[config.mk]
export PLATFORM = asap7
export DESIGN_NAME = cam_capture
export DESIGN_NICKNAME = d
export VERILOG_FILES = /design/src/rtl/cam_capture.sv
export SDC_FILE = /design/constraint.sdc
export NUM_CORES = 1
export LEC_CHECK = 0
export ABC_CLOCK_PERIOD_IN_PS = 600
export BUFFER_PORTS_ARGS = -buffer_cell BUFx2_ASAP7_75t_R
export CAP_MARGIN = 40
export CORE_MARGIN = 0.75
export CORE_UTILIZATION = 46
export CORNER = BC
export CTS_CLUSTER_DIAMETER = 25
export DETAILED_ROUTE_END_ITERATION = 8
export GPL_TIMING_DRIVEN = 0
export PLACE_DENSITY = 0.62
export SLEW_MARGIN = 0
export SYNTH_ARGS = -nofsm -noshare
export SYNTH_HDL_FRONTEND = slang
export SYNTH_SLANG_ARGS = --single-unit
[constraint.sdc]
# times in ps, capacitances in fF
create_clock -name clk -period 600 [get_ports clk]
set_input_delay 90 -clock clk [delete_from_list [all_inputs] [get_ports clk]]
set_output_delay 90 -clock clk [all_outputs]
set_load 1 [all_outputs]
[src/rtl/cam_capture.sv]
// OV7670 YCbCr 4:2:2 capture: oversampled camera bus, 4-byte word packing,
// first-word-fall-through output FIFO with frame/line markers.
module cam_capture #(
  parameter int FRAME_WIDTH  = 640,
  parameter int FRAME_HEIGHT = 480,
  parameter int FIFO_DEPTH   = 8
) (
  input  logic        clk,
  input  logic        rst_n,
  input  logic        enable,
  input  logic        cam_pclk,
  input  logic        cam_vsync,
  input  logic        cam_href,
  input  logic [7:0]  cam_data,
  output logic        out_valid,
  input  logic        out_ready,
  output logic [31:0] out_data,
  output logic        out_sof,
  output logic        out_eol,
  output logic        frame_done,
  output logic        overflow,
  output logic [15:0] frame_count
);

  localparam int WPL = FRAME_WIDTH / 2;
  localparam int WCW = $clog2(WPL + 1);
  localparam int LCW = $clog2(FRAME_HEIGHT + 1);
  localparam int AW  = $clog2(FIFO_DEPTH);
  localparam int PW  = AW + 1;
  localparam logic [WCW-1:0] WPL_C  = WCW'(WPL);
  localparam logic [WCW-1:0] LAST_W = WCW'(WPL - 1);
  localparam logic [LCW-1:0] H_C    = LCW'(FRAME_HEIGHT);

  typedef enum logic [1:0] {WAIT_FRAME, ACTIVE, DROP} state_t;

  // camera bus synchronizers; the third stage only feeds edge detection
  logic       pclk_s1_q, pclk_s2_q, pclk_s3_q;
  logic       vs_s1_q, vs_s2_q, vs_s3_q;
  logic       hr_s1_q, hr_s2_q, hr_s3_q;
  logic [7:0] d_s1_q, d_s2_q;

  always_ff @(posedge clk or negedge rst_n) begin
    if (!rst_n) begin
      {pclk_s3_q, pclk_s2_q, pclk_s1_q} <= '0;
      {vs_s3_q, vs_s2_q, vs_s1_q}       <= '0;
      {hr_s3_q, hr_s2_q, hr_s1_q}       <= '0;
      d_s1_q <= '0;
      d_s2_q <= '0;
    end else begin
      {pclk_s3_q, pclk_s2_q, pclk_s1_q} <= {pclk_s2_q, pclk_s1_q, cam_pclk};
      {vs_s3_q, vs_s2_q, vs_s1_q}       <= {vs_s2_q, vs_s1_q, cam_vsync};
      {hr_s3_q, hr_s2_q, hr_s1_q}       <= {hr_s2_q, hr_s1_q, cam_href};
      d_s1_q <= cam_data;
      d_s2_q <= d_s1_q;
    end
  end

  logic strobe, vs_rise, vs_fall, hr_rise, hr_fall;
  assign strobe  = pclk_s2_q & ~pclk_s3_q;
  assign vs_rise = vs_s2_q & ~vs_s3_q;
  assign vs_fall = ~vs_s2_q & vs_s3_q;
  assign hr_rise = hr_s2_q & ~hr_s3_q;
  assign hr_fall = ~hr_s2_q & hr_s3_q;

  state_t          state_q, state_d;
  logic [1:0]      byte_idx_q, byte_idx_d, idx_eff;
  logic [7:0]      lane0_q, lane0_d, lane1_q, lane1_d, lane2_q, lane2_d;
  logic [WCW-1:0]  word_cnt_q, word_cnt_d;
  logic [LCW-1:0]  line_cnt_q, line_cnt_d;
  logic            sof_arm_q, sof_arm_d;
  logic            push_q, push_d, push_sof_q, push_sof_d, push_eol_q, push_eol_d;
  logic [31:0]     push_word_q, push_word_d;
  logic            overflow_q, overflow_d, frame_done_q, frame_done_d;
  logic [15:0]     frame_cnt_q, frame_cnt_d;
  logic [PW-1:0]   wr_ptr_q, wr_ptr_d, rd_ptr_q, rd_ptr_d;
  logic [33:0]     fifo_mem_q [FIFO_DEPTH];
  logic            fifo_empty, fifo_full, full_block, push_en, pop, flush;
  logic [33:0]     head;

  assign fifo_empty = (wr_ptr_q == rd_ptr_q);
  assign fifo_full  = (wr_ptr_q[AW] != rd_ptr_q[AW]) &&
                      (wr_ptr_q[AW-1:0] == rd_ptr_q[AW-1:0]);
  assign pop        = ~fifo_empty & out_ready;
  // a pop in the same cycle frees the slot the push needs
  assign full_block = fifo_full & ~out_ready;
  assign push_en    = push_q & ~full_block & enable;

  always_comb begin
    state_d      = state_q;
    byte_idx_d   = byte_idx_q;
    lane0_d      = lane0_q;
    lane1_d      = lane1_q;
    lane2_d      = lane2_q;
    word_cnt_d   = word_cnt_q;
    line_cnt_d   = line_cnt_q;
    sof_arm_d    = sof_arm_q;
    push_d       = 1'b0;
    push_sof_d   = push_sof_q;
    push_eol_d   = push_eol_q;
    push_word_d  = push_word_q;
    overflow_d   = overflow_q;
    frame_done_d = 1'b0;
    frame_cnt_d  = frame_cnt_q;
    flush        = 1'b0;
    idx_eff      = hr_rise ? 2'd0 : byte_idx_q;

    if (!enable) begin
      state_d    = WAIT_FRAME;
      byte_idx_d = '0;
      word_cnt_d = '0;
      line_cnt_d = '0;
      sof_arm_d  = 1'b0;
      overflow_d = 1'b0;
      flush      = 1'b1;
    end else begin
      if (push_q && full_block) overflow_d = 1'b1;
      case (state_q)
        WAIT_FRAME: begin
          if (vs_fall) begin
            state_d    = ACTIVE;
            byte_idx_d = '0;
            word_cnt_d = '0;
            line_cnt_d = '0;
            sof_arm_d  = 1'b1;
          end
        end
        ACTIVE: begin
          if (vs_rise) begin
            frame_done_d = 1'b1;
            frame_cnt_d  = frame_cnt_q + 16'd1;
            state_d      = WAIT_FRAME;
          end else if (push_q && full_block) begin
            state_d = DROP;
          end else begin
            if (hr_rise || hr_fall) byte_idx_d = '0;
            if (hr_fall && word_cnt_q != '0) begin
              word_cnt_d = '0;
              if (line_cnt_q < H_C) line_cnt_d = line_cnt_q + LCW'(1);
            end
            if (strobe && hr_s2_q) begin
              byte_idx_d = idx_eff + 2'd1;
              case (idx_eff)
                2'd0: lane0_d = d_s2_q;
                2'd1: lane1_d = d_s2_q;
                2'd2: lane2_d = d_s2_q;
                default: begin
                  if (word_cnt_q < WPL_C && line_cnt_q < H_C) begin
                    push_d      = 1'b1;
                    push_word_d = {d_s2_q, lane2_q, lane1_q, lane0_q};
                    push_sof_d  = sof_arm_q;
                    push_eol_d  = (word_cnt_q == LAST_W);
                    sof_arm_d   = 1'b0;
                    word_cnt_d  = word_cnt_q + WCW'(1);
                  end
                end
              endcase
            end
          end
        end
        DROP: begin
          if (vs_rise) begin
            frame_done_d = 1'b1;
            frame_cnt_d  = frame_cnt_q + 16'd1;
            state_d      = WAIT_FRAME;
          end
        end
        default: state_d = WAIT_FRAME;
      endcase
    end

    wr_ptr_d = flush ? '0 : wr_ptr_q + PW'(push_en);
    rd_ptr_d = flush ? '0 : rd_ptr_q + PW'(pop);
  end

  always_ff @(posedge clk or negedge rst_n) begin
    if (!rst_n) begin
      state_q      <= WAIT_FRAME;
      byte_idx_q   <= '0;
      lane0_q      <= '0;
      lane1_q      <= '0;
      lane2_q      <= '0;
      word_cnt_q   <= '0;
      line_cnt_q   <= '0;
      sof_arm_q    <= 1'b0;
      push_q       <= 1'b0;
      push_sof_q   <= 1'b0;
      push_eol_q   <= 1'b0;
      push_word_q  <= '0;
      overflow_q   <= 1'b0;
      frame_done_q <= 1'b0;
      frame_cnt_q  <= '0;
      wr_ptr_q     <= '0;
      rd_ptr_q     <= '0;
    end else begin
      state_q      <= state_d;
      byte_idx_q   <= byte_idx_d;
      lane0_q      <= lane0_d;
      lane1_q      <= lane1_d;
      lane2_q      <= lane2_d;
      word_cnt_q   <= word_cnt_d;
      line_cnt_q   <= line_cnt_d;
      sof_arm_q    <= sof_arm_d;
      push_q       <= push_d;
      push_sof_q   <= push_sof_d;
      push_eol_q   <= push_eol_d;
      push_word_q  <= push_word_d;
      overflow_q   <= overflow_d;
      frame_done_q <= frame_done_d;
      frame_cnt_q  <= frame_cnt_d;
      wr_ptr_q     <= wr_ptr_d;
      rd_ptr_q     <= rd_ptr_d;
    end
  end

  always_ff @(posedge clk) begin
    if (push_en) fifo_mem_q[wr_ptr_q[AW-1:0]] <= {push_sof_q, push_eol_q, push_word_q};
  end

  // head fields read as zero whenever nothing is offered
  assign head        = fifo_mem_q[rd_ptr_q[AW-1:0]];
  assign out_valid   = ~fifo_empty;
  assign out_data    = out_valid ? head[31:0] : '0;
  assign out_eol     = out_valid & head[32];
  assign out_sof     = out_valid & head[33];
  assign frame_done  = frame_done_q;
  assign overflow    = overflow_q;
  assign frame_count = frame_cnt_q;

endmodule
==> results of run 1 <==
stage by stage:
stage | hold slack, ps | util | std cells | instance area (um2) | setup slack (ps)
3_5_place_dp | 31.1 | 0.493 | 2398 | 295 | 287
4_1_cts | 5.17 | 0.510 | 2440 | 305 | 210
6_report | 10.7 | 0.510 | 2440 | 305 | 209
2_1_floorplan | 30.8 | - | 2149 | 284 | 327
5_1_grt | 6.89 | 0.510 | 2440 | 305 | 198
3_3_place_gp | 31.3 | 0.492 | 2396 | 294 | 287
area by class of cell:
class	instances	area share
timing repair buffer	69	0.0182
clock inverter	8	0.00330
tap	180	0.0172
multi-input combinational	1245	0.408
tie	133	0.0191
buffer	169	0.0500
inverter	197	0.0283
clock buffer	34	0.0300
sequential	405	0.426
power by group:
| part | switching, mW | leakage, nW | internal, mW | total [mW] |
|---|---|---|---|---|
| clock network | 0.384 | 9.71 | 0.439 | 0.823 |
| registers | 0.0180 | 55.1 | 0.959 | 0.977 |
| logic | 0.0403 | 151 | 0.0319 | 0.0724 |
path summary, 6_finish.rpt:
kind                                                to  slack [ps]  cells after the start
min reg2reg                        d_s2_q[0]$_DFF_PN0_          27                      1
max                                       out_data[22]         209                      8
max reg2reg                fifo_mem_q[0][28]$_DFFE_PP_         331                      7
min in group asynchronous    line_cnt_q[4]$_DFFE_PN0P_          23                      1
max in group asynchronous   push_word_q[8]$_DFFE_PN0P_         503                      2
min                                  vs_s1_q$_DFF_PN0_          11                      1
critical path, delay by kind of cell (launching register included):
family                 cells  cell delay (ps)
AND/OR/NAND/NOR            2               36
buffers and inverters      5              110
flip-flops                 1               42
AO/OA/AOI/OAI              1               31
metal layers:
layer	track usage	routed length (um)	up-vias
M1	-	-	6925
M2	0.263	2510	10500
M3	0.222	3010	767
M4	0.0168	436	64
M5	0.0136	89	0
M6	0	0	0
M7	0	0	-
sequential cells by signal (all words and copies together) (netlist names), 8 cells and up:
signal / cells
fifo_mem_q: 272
lane1_q: 8
d_s2_q: 8
lane0_q: 8
push_word_q: 32
d_s1_q: 8
word_cnt_q: 9
line_cnt_q: 9
frame_count: 16
lane2_q: 8
layout by cell type, fill, tap and decap left out, types with 133 or more instances in the layout:
master,count
INVx1,197
BUFx2,179
TIEHIx1,133
AND2x2,204
AOI21x1,203
OA211x2,139
OA21x2,142
DFFHQNx1,272
DFFASRHQNx1,133
NAND2x1,289
cells by family (layout without fill, tap and decap cells):
group / count (synthesis) / after routing / share of synthesized area
adder cells (fa/ha/maj): 1 / 1 / 0.000472
other: 1 / 133 / 0.000157
XOR/XNOR: 24 / 24 / 0.0140
flip-flops: 405 / 405 / 0.467
AND/OR/NAND/NOR: 701 / 701 / 0.225
AO/OA/AOI/OAI: 519 / 519 / 0.208
buffers and inverters: 366 / 477 / 0.0858
==> results.yml, run 1 <==
synthesis:
  ys_ff_latch: 405
  netlist_instances: 2017
  synth_top_area_share: 0.285
  syn_area_um2: 278
  yosys_warnings: 1
  yosysMostFrequentCell: "NAND2x1"
  yosys.area.top_type: "DFFHQNx1"
  synth_cell_types: 37
  yosysSeqAreaShare: 0.467
  synthArstFlopShare: 0.328
  synth_common_cells: "289 x NAND2x1, 272 x DFFHQNx1, 204 x AND2x2"
  synthTopCellsByArea: "DFFHQNx1 29%, DFFASRHQNx1 18%, NAND2x1 9.1%, AOI21x1 8.5%, AND2x2 6.4%"
  avgSynthCellArea_um2: 0.138
  synth_flop_cell: "DFFHQNx1"
floorplanning:
  num_rows: 90
  fp.dieH_um: 26.1
  io_pins: 68
  core_area_um2: 597
  fp.dieW_um: 26.1
  dieArea_um2: 680
  start_util: 0.466
global_routing:
  grt_max_degree: 57
  track_usage: 0.106
  grt_pass1_vias: 16700
  grt_overflow: 0
  grt_pass1_wl_um: 9170
clock_network:
  hold_buffers: 0
  cts_resized: 0
  cts_buffers: 23
  postCtsSetupRepairBufs: 0
  clkTransAtPathRegs_ps: 15
  clockBufferDepth: 3
  clock_sinks: 405
  tritoncts: "done"
  clkLatencyLatePin_ps: 77
  cts_max_level: 1
  ctsRootBufferMaster: "BUFx8"
job:
  cap_violations: 0
placement:
  place_hpwl_um: 4410
  place_congestion: 0.553
  io_buffers: 67
critical_path:
  critPathSlowestCell: "DFFASRHQNx1"
  startpoint_type: "flip-flop"
  end_kind: "output port"
  cp_max_fo: 10
  cp.required_ps: 510
  slowest_delay_ps: 42
  cp_common_cell: "BUFx2"
  cp_data_arrival_time_ps: 301
  crit_type: "reg -> out"
  crit_chain: "BUFx4f -> INVx1 -> BUFx2 -> BUFx2 -> OA211x2 -> OR3x1 -> AND3x1 -> BUFx2"
  r2r-start: "wr_ptr_q[0]$_DFF_PN0_"
  setup.worst_path.start: "rd_ptr_q[1]$_DFF_PN0_"
route:
  post-route-drc-count: 0
  wl_per_cell_um: 2.48
  detail_route.first_pass.iterations: 4
  wirelength_um: 6040
  ant_nets: 0
  drtIter0Drc: 281
  vias: 18300
  viasPerCell: 7.49
pwr:
  p_total_mw: 1.87
  ir_worst_vdd_mv: 2.71
  p_leak_nw: 216
  cellPowerDensity_mw_per_mm2: 6140
worst_hold_path:
  hp-start: "cam_vsync"
  hp-class: "in -> reg"
final_layout:
  multi_input_area_um2: 124
  syn2layout_area_growth_pct: 9.61
  layout-drive-gt1-share: 0.356
  insertedDiodeCount: 0
  nets: 2258
  seq_area_um2: 130
  fillers: 3087
timing:
  fin_crit_ps: 391
  timing.final.crit_share: 0.652
  slew_headroom: 0.730
  drv_slew: 0
  finClkSkew_ps: 9.65
  fin_setup_tns_ps: 0
  finalSetupViolCount: 0
  finalHoldViolCount: 0
  max_freq_mhz: 2560
  worst_pin_slew_ps: 86.4
  rsz0062_at_grt: "false"
status:
  outcome: "finished clean"
Note: power is estimated with default switching activity, not from simulation.
==> run 2, diff against run 1 <==
Settings changed: ABC_CLOCK_PERIOD_IN_PS 600 to 350, PLACE_DENSITY 0.62 to 0.65.
Clock period 600 ps to 350 ps, I/O delays scaled along.
==> results.yml, run 2 (synthesis gave the netlist of run 1 again) <==
status:
  outcome: "finished clean"
final_layout:
  syn2layout_area_growth_pct: 10.4
  layout_common_cells: "289 x NAND2x1, 272 x DFFHQNx1, 212 x BUFx2"
  fin_cells: 2476
  design_area_um2: 307
  insertedDiodeCount: 0
  final_common_cell: "NAND2x1"
  nets: 2295
  layout-drive-gt1-share: 0.366
  fillers: 3001
  largest_reg_flops: 272
floorplanning:
  io_pins: 68
  fp.dieH_um: 26.1
  dieArea_um2: 680
  num_rows: 90
  fp.dieW_um: 26.1
  start_util: 0.466
  core_area_um2: 597
clock_network:
  clockBufferDepth: 3
  clkLatencyLatePin_ps: 74
  clkTransAtPathRegs_ps: 18
  ctsRootBufferMaster: "BUFx8"
  tritoncts: "done"
  cts_buffers: 22
  clock_sinks: 405
  cts_max_level: 1
timing:
  fin_setup_tns_ps: 0
  rsz0062_at_grt: "false"
  timing.final.crit_share: 0.968
  worst_slack_ps: 11.1
  worst_pin_slew_ps: 94.8
  drv_slew: 0
  slew_headroom: 0.704
  finalSetupViolCount: 0
  max_freq_mhz: 2950
  finalHoldViolCount: 0
  finClkSkew_ps: 9.66
  fin_crit_ps: 339
route:
  ant_nets: 0
  post-route-drc-count: 0
  wirelength_um: 5850
  wl_per_cell_um: 2.36
  vias: 18200
  viasPerCell: 7.35
  detail_route.first_pass.iterations: 4
  drtIter0Drc: 422
critical_path:
  crit_chain: "BUFx4f -> INVx2 -> BUFx3 -> BUFx2 -> OA211x2 -> OR3x1 -> AND3x1 -> BUFx2"
  path_buf_inv: 5
  cp.required_ps: 298
  startpoint_type: "flip-flop"
  cp_common_cell: "BUFx2"
  crit_type: "reg -> out"
  end_kind: "output port"
  cp_max_fo: 10
  critPathSlowestCell: "DFFASRHQNx1"
  slowest_delay_ps: 43
  crit_family: "buffers and inverters"
  cp_data_arrival_time_ps: 286
global_routing:
  grt_busiest_layer: "M2"
  grt_overflow: 0
  grt_pass1_wl_um: 9080
  grt_util_m3: 0.216
  global_route.usage.m2: 0.261
  grt_pass1_vias: 16800
  track_usage: 0.104
  m4_usage: 0.0176
  grt_max_degree: 56
placement:
  io_buffers: 67
  pre_cts_slack_ps: 76.8
  placed_cells: 2398
  placed_cell_area_um2: 295
  place_congestion: 0.575
  place_hpwl_um: 4350
pwr:
  ir_worst_vdd_mv: 4.53
  p_total_mw: 3.19
  p_int_mw: 2.44
  p_leak_nw: 218
  netSwitchingFraction: 0.233
  seqPwrFrac: 0.526
  clkPwrFrac: 0.433
  power_switching_mw: 0.742
  cellPowerDensity_mw_per_mm2: 10400
  combPwrFrac: 0.042
job:
  cap_violations: 0
worst_hold_path:
  hp-class: "in -> reg"
run 2: layout make-up:
| cell class | count | area (um2) | area share |
|---|---|---|---|
| tap | 180 | 5.25 | 0.0171 |
| multi-input combinational | 1245 | 124 | 0.405 |
| sequential | 405 | 130 | 0.422 |
| clock inverter | 8 | 0.700 | 0.00228 |
| inverter | 197 | 8.63 | 0.0281 |
| buffer | 169 | 15.3 | 0.0498 |
| timing repair buffer | 107 | 8.31 | 0.0271 |
| clock buffer | 32 | 8.98 | 0.0292 |
| tie | 133 | 5.82 | 0.0189 |
run 2: what timing repair did:
item	in CTS	in global routing
hold endpoints to repair	39	0
setup buffers	0	0
hold buffers	38	0
pin swaps	0	0
resized for setup	1	2
endpoints found under the setup margin	9	14
run 2: power by group through the flow:
stage                     clock network, mW  logic, mW  registers (mW)
after CTS                              1.39      0.133            1.68
final                                  1.38      0.133            1.67
after floorplan                           0     0.0849            1.72
after detailed placement                  0      0.124            1.73
after global routing                   1.44      0.141            1.67
after global placement                    0      0.119            1.73
run 2: final timing paths:
check	slack, ps	start	endpoint	cells after the start
worst min-delay path	7	out_ready	rd_ptr_q[0]$_DFF_PN0_	3
worst max-delay path	11	rd_ptr_q[1]$_DFF_PN0_	out_data[28]	8
worst max register to register	77	wr_ptr_q[0]$_DFF_PN0_	fifo_mem_q[0][29]$_DFFE_PP_	7
min in group asynchronous	12	rst_n	lane2_q[4]$_DFFE_PN0P_	4
max in group asynchronous	273	rst_n	line_cnt_q[3]$_DFFE_PN0P_	5
worst min register to register	27	d_s1_q[1]$_DFF_PN0_	d_s2_q[1]$_DFF_PN0_	1
run 2: stage by stage:
step | hold WS [ps] | util
floorplan | 30.8 | -
global placement | 31.2 | 0.492
detailed placement | 31.1 | 0.493
CTS | 3.35 | 0.514
global route | 3.53 | 0.514
finish | 6.60 | 0.514
run 2: layer usage:
layer | wire length (um) | vias up
M5 | 76 | 0
M4 | 423 | 69
M6 | 0 | 0
M3 | 2910 | 785
M1 | - | 6997
M2 | 2430 | 10300
M7 | 0 | -
run 2: worst min-delay path, stage by stage:
cell	delay, ps
BUFx2	13
NAND3x1	11
AND3x1	14
==> run 3, diff against run 2 <==
Settings changed: ABC_CLOCK_PERIOD_IN_PS 350 to 335, GPL_TIMING_DRIVEN 0 to not set, PLACE_DENSITY 0.65 to 0.62.
Clock period 350 ps to 335 ps, I/O delays scaled along.
==> results.yml, run 3 (synthesis gave the netlist of run 1 again) <==
critical_path:
  slowest_delay_ps: 39
  crit_type: "reg -> out"
  path_buf_inv: 3
  critPathSlowestCell: "DFFASRHQNx1"
  cp.required_ps: 285
  crit_chain: "BUFx3 -> BUFx5 -> NAND2x2 -> OA211x2 -> OR3x1 -> AND3x1 -> BUFx2"
  cp_data_arrival_time_ps: 296
  end_kind: "output port"
  cp_max_fo: 51
  startpoint_type: "flip-flop"
  crit_family: "buffers and inverters"
final_layout:
  final_common_cell: "NAND2x1"
  syn2layout_area_growth_pct: 6.88
  seq_area_um2: 130
  layout_common_cells: "286 x NAND2x1, 272 x DFFHQNx1, 204 x AND2x2"
  layout-drive-gt1-share: 0.336
  design_area_um2: 297
  fillers: 2958
  multi_input_area_um2: 125
  fin_cells: 2360
  largest_reg_flops: 272
  insertedDiodeCount: 0
  nets: 2179
floorplanning:
  num_rows: 90
  dieArea_um2: 680
  start_util: 0.466
  io_pins: 68
  fp.dieW_um: 26.1
  fp.dieH_um: 26.1
  core_area_um2: 597
job:
  cap_violations: 0
route:
  drtIter0Drc: 383
  post-route-drc-count: 0
  ant_nets: 0
  wl_per_cell_um: 2.35
  wirelength_um: 5560
  vias: 17700
  viasPerCell: 7.49
  detail_route.first_pass.iterations: 4
clock_network:
  ctsRootBufferMaster: "BUFx8"
  clkTransAtPathRegs_ps: 17
  clock_sinks: 405
  tritoncts: "done"
  clkLatencyLatePin_ps: 73
  cts_buffers: 23
  cts_max_level: 1
  clockBufferDepth: 3
placement:
  pre_cts_slack_ps: 55.6
  place_congestion: 0.552
  io_buffers: 67
  place_hpwl_um: 3560
  placed_cell_area_um2: 284
  placed_cells: 2274
global_routing:
  grt_pass1_vias: 16100
  track_usage: 0.0984
  grt_overflow: 0
  grt_max_degree: 82
  grt_pass1_wl_um: 8650
timing:
  worst_pin_slew_ps: 152
  timing.final.crit_share: 1.03
  slew_headroom: 0.526
  rsz0062_at_grt: "true"
  drv_slew: 0
  finalSetupViolCount: 8
  finClkSkew_ps: 8.34
  max_freq_mhz: 2890
  fin_crit_ps: 346
  finalHoldViolCount: 0
  worst_slack_ps: -11.1
pwr:
  ir_worst_vdd_mv: 4.78
  cellPowerDensity_mw_per_mm2: 10900
  p_leak_nw: 206
  p_total_mw: 3.23
status:
  outcome: "finished, violations left"
  violations: "negative setup slack"
worst_hold_path:
  hp-class: "in -> reg"
-- run 3: metrics by stage --
stage / TNS [ps] / utilization / hold WS (ps)
3_3_place_gp: 0 / 0.476 / 31.1
5_1_grt: -126 / 0.498 / 5.58
2_1_floorplan: 0 / - / 30.8
4_1_cts: -5.43 / 0.496 / 5.53
6_report: -51.3 / 0.498 / 9.95
3_5_place_dp: 0 / 0.476 / 31.2
-- run 3: layer usage --
| metal | routed length (um) | track usage | share of wire |
|---|---|---|---|
| M6 | 0 | 0 | 0 |
| M4 | 350 | 0.0142 | 0.063 |
| M2 | 2350 | 0.247 | 0.42 |
| M3 | 2780 | 0.206 | 0.50 |
| M5 | 77 | 0.0105 | 0.014 |
| M7 | 0 | 0 | 0 |
-- run 3: layout make-up --
class	count	share of cell area
multi-input cells	1245	0.419
repair buffers	159	0.0475
flip-flops and latches	405	0.436
clock buffers	35	0.0275
clock inverters	6	0.00285
well taps	180	0.0177
tie cells	133	0.0196
inverters	197	0.0290
-- run 3: worst min-delay path, cell delays in order --
cell and delay [ps]:
BUFx2 10, BUFx2 12, BUFx2 12, BUFx2 12
-- run 3: path summary, 6_finish.rpt --
path                                  startpoint                     endpoint  slack, ps  cells after the start
max                        rd_ptr_q[0]$_DFF_PN0_                 out_data[11]        -11                      7
min                                  cam_data[7]          d_s1_q[7]$_DFF_PN0_         10                      4
max reg2reg                rd_ptr_q[0]$_DFF_PN0_  push_word_q[19]$_DFFE_PN0P_         47                      8
min reg2reg                    hr_s1_q$_DFF_PN0_            hr_s2_q$_DFF_PN0_         27                      1
max in group asynchronous                  rst_n  push_word_q[17]$_DFFE_PN0P_        250                      5
min in group asynchronous                  rst_n    line_cnt_q[6]$_DFFE_PN0P_         12                      4
-- run 3: timing repair --
item	4_1_cts	5_1_grt
endpoints found under the setup margin	34	34
pin swaps	0	7
gates resized for setup	16	12
setup buffers	1	7
endpoints found under the hold margin	28	0
hold buffers	38	0
-- run 3: report_power, final --
group	switching (mW)	internal (mW)	leakage (nW)
sequential	0.0333	1.72	55.1
combinational	0.0727	0.0619	143
clock	0.661	0.680	8.42
total	0.767	2.46	206
